### src/rtl/s_acc24_stream_if.sv
// s_acc24_stream_if: operand-beat input and frame-result output handshakes.
interface s_acc24_stream_if #(parameter int ACC_W = 32, parameter int CNT_W = 8);
  logic                    in_valid;
  logic                    in_ready;
  logic                    in_last;
  logic signed [23:0]      a;
  logic signed [23:0]      b;
  logic                    out_valid;
  logic                    out_ready;
  logic signed [ACC_W-1:0] out_acc;
  logic [CNT_W-1:0]        out_count;
  logic                    out_ovf;
  modport master (output in_valid, in_last, a, b, out_ready,
                  input  in_ready, out_valid, out_acc, out_count, out_ovf);
  modport slave  (input  in_valid, in_last, a, b, out_ready,
                  output in_ready, out_valid, out_acc, out_count, out_ovf);
endinterface

### src/rtl/s_acc24_stream.sv
// s_acc24_stream: two-stage sum-and-accumulate of signed 24-bit pairs, one frame result per in_last.
module s_acc24_stream #(
  parameter int ACC_W = 32,
  parameter int CNT_W = 8
) (
  input logic             clk,
  input logic             rst_n,
  input logic             clr,
  s_acc24_stream_if.slave s
);
  typedef enum logic [1:0] {ACCUM, DRAIN, HOLD} state_t;
  state_t                  state;
  logic                    s1_vld;
  logic                    s1_last;
  logic signed [24:0]      s1_sum;
  logic signed [ACC_W-1:0] acc;
  logic signed [ACC_W-1:0] addend;
  logic signed [ACC_W-1:0] acc_nxt;
  logic [CNT_W-1:0]        count;
  logic                    ovf;
  logic                    out_valid;
  logic                    accept;
  assign s.in_ready  = (state == ACCUM) & ~clr;
  assign accept      = s.in_valid & s.in_ready;
  assign addend      = ACC_W'(s1_sum);
  assign acc_nxt     = acc + addend;
  assign s.out_valid = out_valid;
  assign s.out_acc   = acc;
  assign s.out_count = count;
  assign s.out_ovf   = ovf;
  always_ff @(posedge clk or negedge rst_n) begin
    if (!rst_n) begin
      state     <= ACCUM;
      s1_vld    <= 1'b0;
      s1_last   <= 1'b0;
      s1_sum    <= '0;
      acc       <= '0;
      count     <= '0;
      ovf       <= 1'b0;
      out_valid <= 1'b0;
    end else if (clr) begin
      state     <= ACCUM;
      s1_vld    <= 1'b0;
      s1_last   <= 1'b0;
      acc       <= '0;
      count     <= '0;
      ovf       <= 1'b0;
      out_valid <= 1'b0;
    end else begin
      s1_vld <= accept;
      if (accept) begin
        s1_sum  <= {s.a[23], s.a} + {s.b[23], s.b};
        s1_last <= s.in_last;
      end
      if (s1_vld) begin
        acc   <= acc_nxt;
        count <= &count ? count : count + 1'b1;
        ovf   <= ovf | ((acc[ACC_W-1] == addend[ACC_W-1]) & (acc_nxt[ACC_W-1] != acc[ACC_W-1]));
      end
      // DRAIN waits one extra cycle after S2 absorbs the last beat so HOLD sees the final total
      case (state)
        ACCUM: if (accept && s.in_last) state <= DRAIN;
        DRAIN: if (!(s1_vld && s1_last)) begin
          state     <= HOLD;
          out_valid <= 1'b1;
        end
        HOLD: if (s.out_ready) begin
          state     <= ACCUM;
          out_valid <= 1'b0;
          acc       <= '0;
          count     <= '0;
          ovf       <= 1'b0;
        end
        default: state <= ACCUM;
      endcase
    end
  end
endmodule

### src/flat_wrapper.sv
// flat-port wrapper written by rule: the top's interface ports become plain ports
module s_acc24_stream_flat 
#(
  parameter int ACC_W = 32,
  parameter int CNT_W = 8
)
  (clk, rst_n, clr, s_in_valid, s_in_last, s_a, s_b, s_out_ready, s_in_ready, s_out_valid, s_out_acc, s_out_count, s_out_ovf);
  s_acc24_stream_if #(.ACC_W(ACC_W), .CNT_W(CNT_W)) s_i ();
  input logic clk;
  input logic rst_n;
  input logic clr;
  input wire logic [$bits(s_i.in_valid)-1:0] s_in_valid;
  input wire logic [$bits(s_i.in_last)-1:0] s_in_last;
  input wire logic [$bits(s_i.a)-1:0] s_a;
  input wire logic [$bits(s_i.b)-1:0] s_b;
  input wire logic [$bits(s_i.out_ready)-1:0] s_out_ready;
  output wire logic [$bits(s_i.in_ready)-1:0] s_in_ready;
  output wire logic [$bits(s_i.out_valid)-1:0] s_out_valid;
  output wire logic [$bits(s_i.out_acc)-1:0] s_out_acc;
  output wire logic [$bits(s_i.out_count)-1:0] s_out_count;
  output wire logic [$bits(s_i.out_ovf)-1:0] s_out_ovf;
  assign s_i.in_valid = s_in_valid;
  assign s_i.in_last = s_in_last;
  assign s_i.a = s_a;
  assign s_i.b = s_b;
  assign s_i.out_ready = s_out_ready;
  assign s_in_ready = s_i.in_ready;
  assign s_out_valid = s_i.out_valid;
  assign s_out_acc = s_i.out_acc;
  assign s_out_count = s_i.out_count;
  assign s_out_ovf = s_i.out_ovf;
  s_acc24_stream #(.ACC_W(ACC_W), .CNT_W(CNT_W)) u_core (.clk(clk), .rst_n(rst_n), .clr(clr), .s(s_i));
endmodule
### config.mk
export PLATFORM = ihp-sg13g2
export DESIGN_NAME = s_acc24_stream_flat
export DESIGN_NICKNAME = d
export VERILOG_FILES = /design/src/rtl/s_acc24_stream_if.sv /design/src/rtl/s_acc24_stream.sv /design/src/flat_wrapper.sv
export SDC_FILE = /design/constraint.sdc
export NUM_CORES = 1
export LEC_CHECK = 0
export BUFFER_PORTS_ARGS = -buffer_cell sg13g2_buf_2
export CAP_MARGIN = 25
export CORE_MARGIN = 20
export CORE_UTILIZATION = 25
export DETAILED_ROUTE_END_ITERATION = 8
export MAX_ROUTING_LAYER = Metal4
export SLEW_MARGIN = 20
export SYNTH_ARGS = -nofsm -noshare
export SYNTH_HDL_FRONTEND = slang
export SYNTH_SLANG_ARGS = --single-unit
### constraint.sdc
create_clock -name clk -period 1.9 [get_ports clk]
set_input_delay 0.19 -clock clk [delete_from_list [all_inputs] [get_ports clk]]
set_output_delay 0.19 -clock clk [all_outputs]
set_load 0.05 [all_outputs]
## After elaboration in Yosys (flattened, before gate mapping)

Cells that the tools add are included.

| storage, ports and cells | value |
|---|---|
| word-level logic and storage cells | 57 |
| bits of input ports | 54 |
| flip-flop bits (word level) | 71 |
| output and inout port bits | 43 |

| operators by class | value |
|---|---|
| add/subtract/negate cells | 3 |
| bitwise operators | 5 |
| eq/ne operators | 7 |
| reduce and logical (&&, ||, !) cells | 9 |
| multiplexer cells | 25 |

Operators by type and width:

| operator | number |
|---|---|
| $mux W32 | 4 |
| $mux W8 | 5 |
| $add A32 B25 Y32 | 1 |
| $add A24 B24 Y25 | 1 |
| $mux W1 | 10 |
| $ne A3 B3 Y1 const B | 3 |
| $add A8 B1 Y8 const B | 1 |
| $mux W2 | 4 |
| $reduce_and A8 Y1 | 1 |
| $pmux W2 S3 | 1 |
| $reduce_and A3 Y1 | 2 |
| $and A1 B1 Y1 | 3 |
| $reduce_bool A3 Y1 | 1 |
| $eq A2 B1 Y1 const B | 1 |
| $eq A2 B2 Y1 const B | 1 |
| $logic_and A1 B1 Y1 | 2 |
| $logic_not A2 Y1 | 1 |
| $pmux W1 S2 | 1 |
| $reduce_and A2 Y1 | 1 |
| $reduce_bool A2 Y1 | 1 |
| $eq A1 B1 Y1 | 1 |
| $ne A1 B1 Y1 | 1 |
| $not A1 Y1 | 1 |
| $or A1 B1 Y1 | 1 |

## Logic depth before layout (Yosys ltp)

Gate-level depths: netlist of the first run.

| logic depth | value |
|---|---|
| depth in word-level cells | 8 |
| mapped depth | 15 |
| mapped depth without buffers | 12 |

## Worst setup path after synthesis of the first run

No wires, ideal clock.

| path | value |
|---|---|
| kind | register to register |
| start | reg u_core.acc[0], in the netlist u_core.s.out_acc[0] |
| end | reg u_core.acc[28], in the netlist u_core.s.out_acc[28] |
| stages on the path, launching flop included | 15 |
| data required time | 1.777 ns |
| clock period less this slack | 2.032 ns |
| library setup time | 0.123 ns |
| data arrival time | 1.910 ns |
| path buffers | 2 |
| path slack | -0.132 ns |
| cells stage by stage | dfrbpq_1 -> nand2_1 -> nor3_2 -> nor4_1 -> nor4_2 -> a221oi_1 -> a21o_1 -> a22oi_1 -> buf_2 -> nor4_1 -> or4_1 -> buf_4 -> mux2_1 -> xor2_1 -> nor2_1 |

| on the way | value |
|---|---|
| cells in the longest elaborated chain, start to end | 5 |

RTL lines:

| element | RTL line | text |
|---|---|---|
| from (decl) | s_acc24_stream.sv:16 | `logic signed [ACC_W-1:0] acc;` |
| from (signal assigned) | s_acc24_stream.sv:56 | `acc <= acc_nxt;` |
| $add A32 B25 Y32 (*) | s_acc24_stream.sv:26 | `assign acc_nxt = acc + addend;` |
| $mux W32 (*) | s_acc24_stream.sv:55 | `if (s1_vld) begin` |
| $mux W32 | s_acc24_stream.sv:67 | `HOLD: if (s.out_ready) begin` |
| $mux W32 (*) | s_acc24_stream.sv:61 | `case (state)` |
| $mux W32 (*) | s_acc24_stream.sv:41 | `end else if (clr) begin` |

Every way passes the cells marked *; elsewhere a longest branch is shown, timed or not.
A chain may end at the register's enable or synchronous reset.

## Final worst setup path of the first run

| path | value |
|---|---|
| start | reg u_core.s1_sum[0] |
| end | reg u_core.acc[24], in the netlist u_core.s.out_acc[24] |

| on the way | value |
|---|---|
| cells in the longest elaborated chain, start to end | 5 |

RTL lines:

| element | RTL line | text |
|---|---|---|
| from (decl) | s_acc24_stream.sv:15 | `logic signed [24:0] s1_sum;` |
| from (signal assigned) | s_acc24_stream.sv:52 | `s1_sum <= {s.a[23], s.a} + {s.b[23], s.b};` |
| $add A32 B25 Y32 (*) | s_acc24_stream.sv:26 |  |
| $mux W32 (*) | s_acc24_stream.sv:55 |  |
| $mux W32 | s_acc24_stream.sv:67 |  |
| $mux W32 (*) | s_acc24_stream.sv:61 |  |
| $mux W32 (*) | s_acc24_stream.sv:41 |  |

Marked as above.

==> results.txt, run 1 <==
The run finished, with violations left. The final reports fail on max-fanout violations. Hold repair after CTS inserted 0 buffers.

The number of cells on the worst hold path is 2. For the post-layout utilization of the core, the log shows 0.315. Synthesis handed over a netlist of 747 instances.

The total overflow reported by the global router is 0. Number of fillers in the final layout: 2680. The die outline width was 240 um; the worst setup slack before clock tree synthesis was -0.0821 ns.

For the level count of the clock H-tree, the log shows 4. Summed over all cells, the static leakage comes to 1730 nW. The number of well taps was 0; the number of placement rows was 52. The fmax is 0.528 GHz, and the ratio of cells with drive above 1 in the final layout is 0.160.

After synthesis the cells add up to 10000 um2. The run gives 0.0131 ns as the largest clock skew in the final design. Counting the buffers created by CTS gives 17.

The critical path is of the reg -> reg type. The number of antenna diodes in the final layout is 0. After floorplanning, the core was sized to cover 39300 um2.

For the starting density of the core, the log shows 0.255. Headroom to the max-slew limit: 0.851. The most used flip-flop cell after synthesis was dfrbpq_1.

The number of placed instances, taps included, is 902. For this run, the number of standard cells in the final layout without fillers is 948. The signal on the critical path passes through nand2_2 -> nor3_2 -> nor4_2 -> nor4_2 -> a221oi_1 -> a21o_1 -> a22oi_1 -> buf_2 -> nor4_2 -> or4_1 -> buf_4 -> mux2_1 -> xor2_1 -> nor2_1. Critical path arrival: 2.07 ns. The cell with the most instances after synthesis was nor2_1. For the share of the yosys chip area belonging to registers, the log shows 0.346. In this run the remaining antenna-violating nets after routing total 0.

Counting every sink on the clock net gives 71. The capturing element type of the critical path is a register. TritonCTS built the clock tree. In the final timing run, aggregate negative setup slack is 0 ns.

Subtracting the final worst setup slack from the clock period gives 1.89 ns. The tree is rooted in a buf_8. The hold path startpoint was clr. Endpoint of the lowest-slack register-to-register path: u_core.s.out_acc[24]. The tools report the residual DRC count as 0. STA classifies the critical path startpoint as a register. Each instance of the synthesized netlist takes up on average 13.4 um2. Sorting the synthesized cells by area gives the leading types as dfrbpq_1, xnor2_1, nor2_1, nand2_1, o21ai_1.

Setup slack on the worst reg-to-reg path comes out at 0.006 ns. The later pin in the worst-skew pair is clocked with a latency of 0.30 ns. Counting cells, the worst reg-to-reg path comes to 14. The tools report the net count of the mapped netlist as 801. The number of synthesized register bits works out to 71. For this run, the slowest stage of the critical path takes 0.20 ns. On the critical path the largest part of the delay comes from simple AND/OR/NAND/NOR gates. By instance count, the cell type seen most on the critical path is nor4_2. The max-fanout violation count was 1.

The overall track demand over capacity in global routing is 0.0710, and the worst-case vdd ir drop is 14100 uV. The final max-slew violation count was 0. The worst path meets setup with 0.00647 ns of slack. The netlist uses 33 different library cells. For this run, the detailed router's first-pass iteration total came to 4.

After the first detailed-routing iteration, the DRC count stood at 154. Power spread over the standard cell area amounts to 450 nW/um2. The number of buffers and inverters on the critical path is 2. The number of hold violations in the final report is 0, and the final setup violation count is 0. The initial antenna violation count is 0. For hold timing, the worst endpoint is u_core.state[1]. The synthesized design spends more area on one cell type than any other, namely dfrbpq_1. The count of input and output buffers is 96, and the instance area after placement is 11400 um2. Compared with the post-synthesis result, the final layout area differs by 23.6%. For this run, the post-layout net count is 990. In this run the critical register-to-register path is launched from u_core.s1_sum[0].

Worst-path cell with the longest stage delay: dfrbpq_2. The tightest hold path in the finished design has a slack of 0.0547 ns. Counting instances in the post-synthesis netlist gives the leading cell types as nor2_1, nand2_1, dfrbpq_1, o21ai_1, xnor2_1. The via count of the first global-routing pass is 5405. Setup repair after global routing could not meet its margin everywhere. The proportion of netlist area held by the largest area contributor is 0.346. For the number of violations of the max-capacitance limit, the log shows 0.

During I/O placement, the number of pins put on the boundary was 97. The first global-routing pass estimated 34400 um of wire. The vias after detailed routing was 5400.

Summed over all nets, the half-perimeter wirelength after detailed placement is 18200 um. Summed over all layers, the routed wires come to 22200 um. The floorplan step defined a die boundary enclosing 57800 um2. The warning count from the yosys run was 1; the via density per instance was 5.70.

The tools report the summed area of non-filler cells in the final layout as 12400 um2. Dividing the detail-routed wire length by the instance count gives 23.4 um. The min-delay analysis places its worst path in the category in -> reg. STA puts the critical path data required time at 2.08 ns. Clock-pin slew was measured on the worst setup and hold paths at 0.03 ns. The floorplan step set the die height to 240 um. The placer's final routability congestion estimate was 0.629; the maximum net fanout on the critical path was 5. The design draws 5.58 mW. The tools report the largest net degree at the start of global routing as 17. The longest clock path from root to sink contains 2 buffers. For the pin with the worst max-slew slack, the measured transition is 0.373 ns. Portion of the clock cycle consumed by the worst path in the final layout: 0.997.
-- layout by cell type (no fill, tap or decap) --
cell type	netlist	final
a21o_1	16	16
a21oi_1	51	48
a21oi_2	1	4
a221oi_1	7	7
a22oi_1	10	10
and2_1	14	14
and3_1	6	6
and4_1	4	4
buf_1	37	113
buf_16	0	16
buf_2	4	103
buf_4	1	1
buf_8	0	1
dfrbpq_1	71	62
dfrbpq_2	0	9
inv_1	29	37
inv_2	0	1
mux2_1	10	10
mux2_2	1	1
nand2_1	89	87
nand2_2	0	2
nand2b_1	15	15
nand3_1	39	39
nand3b_1	10	10
nand4_1	5	5
nor2_1	91	89
nor2_2	1	3
nor2b_1	10	10
nor3_1	25	21
nor3_2	1	5
nor4_1	9	5
nor4_2	2	6
o21ai_1	68	68
or2_1	14	14
or3_1	7	7
or4_1	2	2
xnor2_1	57	57
xor2_1	40	40
-- layer usage --
metal | up-vias | global-route usage | wire length (um) | part of all wire
Metal3 | 61 | 0.0820 | 9800 | 0.44
Metal1 | 2984 | - | - | -
Metal2 | 2355 | 0.128 | 12100 | 0.54
Metal5 | - | - | 0 | 0
Metal4 | 0 | 0 | 321 | 0.014
-- sequential cells by signal, indices dropped and copies added (netlist names) --
name and cells:
u_core.s.out_acc 32, u_core.s1_sum 25, u_core.s.out_count 8, u_core.state 2, u_core.s.out_ovf 1, u_core.s.out_valid 1, u_core.s1_last 1, u_core.s1_vld 1
-- cell families (layout without fill, tap and decap cells) --
group	Yosys count	in the layout	synth area share
simple gates	344	344	0.296
compound gates	153	153	0.150
xor+xnor	97	97	0.140
flops	71	71	0.346
buf+inv	71	272	0.0475
mux	11	11	0.0201
-- timing repair --
| action | CTS | global route |
|---|---|---|
| setup buffers | 6 | 9 |
| gates resized for setup | 4 | 10 |
| endpoints found under the setup margin | 8 | 17 |
| gates cloned | 0 | 0 |
| hold endpoints to repair | 0 | 0 |
| pin swaps | 11 | 16 |
-- report_power, final --
part           internal, mW  switching, mW
Combinational         0.543          0.728
Sequential             2.31          0.160
Clock                  1.30          0.542
Total                  4.15           1.43
-- worst register-to-register path: cells and delay by family, from the launching register on --
family / cells / stage delay [ns]
mux: 1 / 0.13
xor+xnor: 1 / 0.10
flops: 1 / 0.20
compound gates: 3 / 0.37
buf+inv: 2 / 0.21
simple gates: 7 / 0.75
-- worst max-delay path by stage --
stage | end | slack [ns] | depth (start not counted) | startpoint
finish | u_core.s.out_acc[24] | 0.006 | 14 | u_core.s1_sum[0]
floorplan | u_core.s.out_acc[28] | 0.007 | 14 | u_core.s.out_acc[0]
detailed placement | u_core.s.out_acc[24] | -0.08 | 12 | u_core.s1_sum[0]
CTS | u_core.s.out_acc[27] | -0.005 | 13 | u_core.s.out_acc[0]
global route | u_core.s.out_acc[24] | -0.13 | 14 | u_core.s.out_acc[2]
global placement | u_core.s.out_acc[25] | -0.05 | 12 | u_core.s1_sum[0]
-- final cells by class --
class	count	area [um2]	area share
Multi-Input combinational cell	605	6190	0.499
Sequential cell	71	3490	0.282
Timing Repair Buffer	212	1730	0.140
Clock buffer	22	786	0.0633
Inverter	29	160	0.0129
Clock inverter	9	49.0	0.00395
Power figures use the tool's default switching activity.
==> run 2, diff against run 1 <==
Settings changed: CORE_ASPECT_RATIO set to 0.7.
==> run 2 against run 1 <==
The flow finishes with violations (max-fanout violations, negative setup slack). Power increased by 1.1%. Sequential share of layout area fell by 0.12 points. Cell count is the same. Maximum frequency decreased by 4.1%. Combinational power barely moved. Non-clock buffer count down 1. Flip-flop and latch count did not move. Critical path type unchanged. Highest routed layer unchanged.
==> results.txt, run 2 (same netlist as run 1, synthesis figures left out) <==
The register with the most flip-flops in the layout has 32 of them. The area growth from synthesis to layout is 24.2%. 97 I/O pins were placed. The run gives 0.843 as the headroom to the max-slew limit.

The clock reaches the later pin of the worst-skew pair after 0.30 ns. VDD sags by at most 18700 uV. The first routing iteration left 209 violations.

The final max-slew violation count is 0, and the residual DRC count is 0. Data arrives at the worst endpoint at 2.15 ns. The final setup TNS came out at -0.471 ns. Using the TritonRoute via totals, the vias-per-cell ratio works out to 5.81. Initial antenna violation count: 0. TritonCTS built the clock tree. For this design, the sink count on the clock tree is 71. The required time of the critical path was 2.07 ns; the number of placement rows was 43. The placer's final routability congestion estimate was 0.648; the post-layout minimum cycle time was 1.98 ns. The net count of the finished layout is 989. Summed over all nets, the half-perimeter wirelength after detailed placement is 19100 um.

STA classifies the critical path startpoint as a register. Die outline width: 280 um. The region available for standard cell placement spans 38900 um2. The final route contains 5506 vias.

The H-tree was split into 4 levels. The number of cells on the worst hold path works out to 2. Worst setup slack before clock tree synthesis: -0.0973 ns. Static timing analysis puts the maximum clock frequency at 0.506 GHz.

The register-to-register path setup slack was -0.08 ns; the post-cts hold buffer count was 0. Setup repair after global routing could not meet its margin everywhere. The portion of the clock cycle consumed by the worst path in the final layout works out to 1.04. The number of search-and-repair iterations in the first detailed-routing pass is 4, and the first-pass GRT wire length is 35700 um. The logs give 1 for the max-fanout violation count and 2 for the worst-case clock buffer depth. The path with the worst hold slack has its endpoint at u_core.s.out_valid. In this run the worst path has a maximum fanout of 5. The number of clock buffers added by TritonCTS is 17. The flow inserted 0 tap cells. The worst register-to-register path has a depth of 14.

For the largest clock skew in the final design, the log shows 0.0163 ns. The post-layout utilization of the core was 0.321. The tools report the overall track demand over capacity in global routing as 0.0735. The repair_antennas step left the layout with diodes totalling 0.

The root buffer cell chosen for the clock tree is buf_8. Setup violations remaining at the end of the flow were counted as 13. The tools report the number of hold violations in the final report as 0. The power density of the placed cells is 453 nW/um2, and the count of nets left with antenna violations after detail routing is 0. Entering global routing, the biggest net connects 17 pins. The starting density of the core was 0.258.

The worst register-to-register path ends at u_core.s.out_acc[25]. The logs give -0.0751 ns for the post-layout worst setup margin and 23500 um for the total wirelength of the detailed-routed design. For the pin with the worst max-slew slack, the measured transition is 0.393 ns. The ratio of cells with drive above 1 in the final layout is 0.170.

The register clock-pin slew on the reported worst setup and hold paths came out at 0.03 ns. The checks that failed: max-fanout violations, negative setup slack. The floorplan step defined a die boundary enclosing 58100 um2. The run finished, with violations left.

The kind of critical path was reg -> reg. The startpoint identified for the worst hold timing path is clr. The reported leakage power is 1700 nW, and the average wire per cell in the routed design is 24.8 um. Leaving out fill and tap cells, the most frequent cells in the layout are buf_1, buf_2, nor2_1. The die boundary height is 208 um, and the total overflow reported by the global router is 0. Classification of the worst-slack hold path: in -> reg. Reg-to-reg critical path startpoint: u_core.s.out_acc[2]. The most common library cell in the layout ignoring fill and taps is buf_1. Count of input and output buffers: 96. The logs give 0 for the number of violations of the max-capacitance limit and 5637 for the via count of the first global-routing pass. The capturing element type of the critical path was a register.
run 2: per-stage QoR:
step           std cells  power [mW]  instance area, um2  hold slack [ns]
6_report             948        5.64               12500           0.0577
2_1_floorplan        747        3.32               10100            0.277
5_1_grt              948        5.91               12500           0.0347
3_5_place_dp         893        3.73               11300            0.292
4_1_cts              930        5.64               12200           0.0349
3_3_place_gp         893        3.70               11300            0.288
run 2: worst max-delay path by stage:
stage,from,to,slack [ns],depth (start not counted)
floorplan,u_core.s.out_acc[0],u_core.s.out_acc[28],0.007,14
global placement,u_core.s1_sum[2],u_core.s.out_acc[25],-0.04,12
detailed placement,u_core.s1_sum[2],u_core.s.out_acc[25],-0.1,12
CTS,u_core.s.out_acc[0],u_core.s.out_acc[27],-0.009,13
global route,u_core.s.out_acc[2],u_core.s.out_acc[25],-0.22,14
finish,u_core.s.out_acc[2],u_core.s.out_acc[25],-0.08,14
run 2: area by class of cell:
type                            count  area, um2
Timing Repair Buffer              211       1730
Inverter                           29        161
Multi-Input combinational cell    605       6240
Clock inverter                      9       49.0
Fill cell                        2656      26400
Sequential cell                    71       3500
Clock buffer                       23        793
run 2: power by group:
part           switching [mW]  internal (mW)
Clock                   0.555           1.31
Sequential              0.174           2.31
Combinational           0.752          0.546
Total                    1.48           4.16
run 2: routing by layer:
metal	GRT usage	vias to the layer above	wire (um)
Metal1	-	2971	-
Metal2	0.107	2479	10700
Metal3	0.105	56	12500
Metal4	0	0	239
Metal5	-	-	0
run 2: worst max-delay path, stage by stage, from the launching register on:
cell and delay (ns):
dfrbpq_2 0.20, nand2_1 0.08, nand2_2 0.08, nor4_2 0.20, nor4_2 0.10, a221oi_1 0.20, a21o_1 0.14, a22oi_1 0.12
buf_1 0.11, nor4_2 0.09, or4_1 0.12, buf_8 0.09, mux2_2 0.18, a21oi_2 0.07, nand2b_1 0.07
run 2: what timing repair did:
action                     CTS  global route
pin swaps                    7            24
setup endpoints to repair    9            18
setup buffers                5            18
resized for setup            9            18
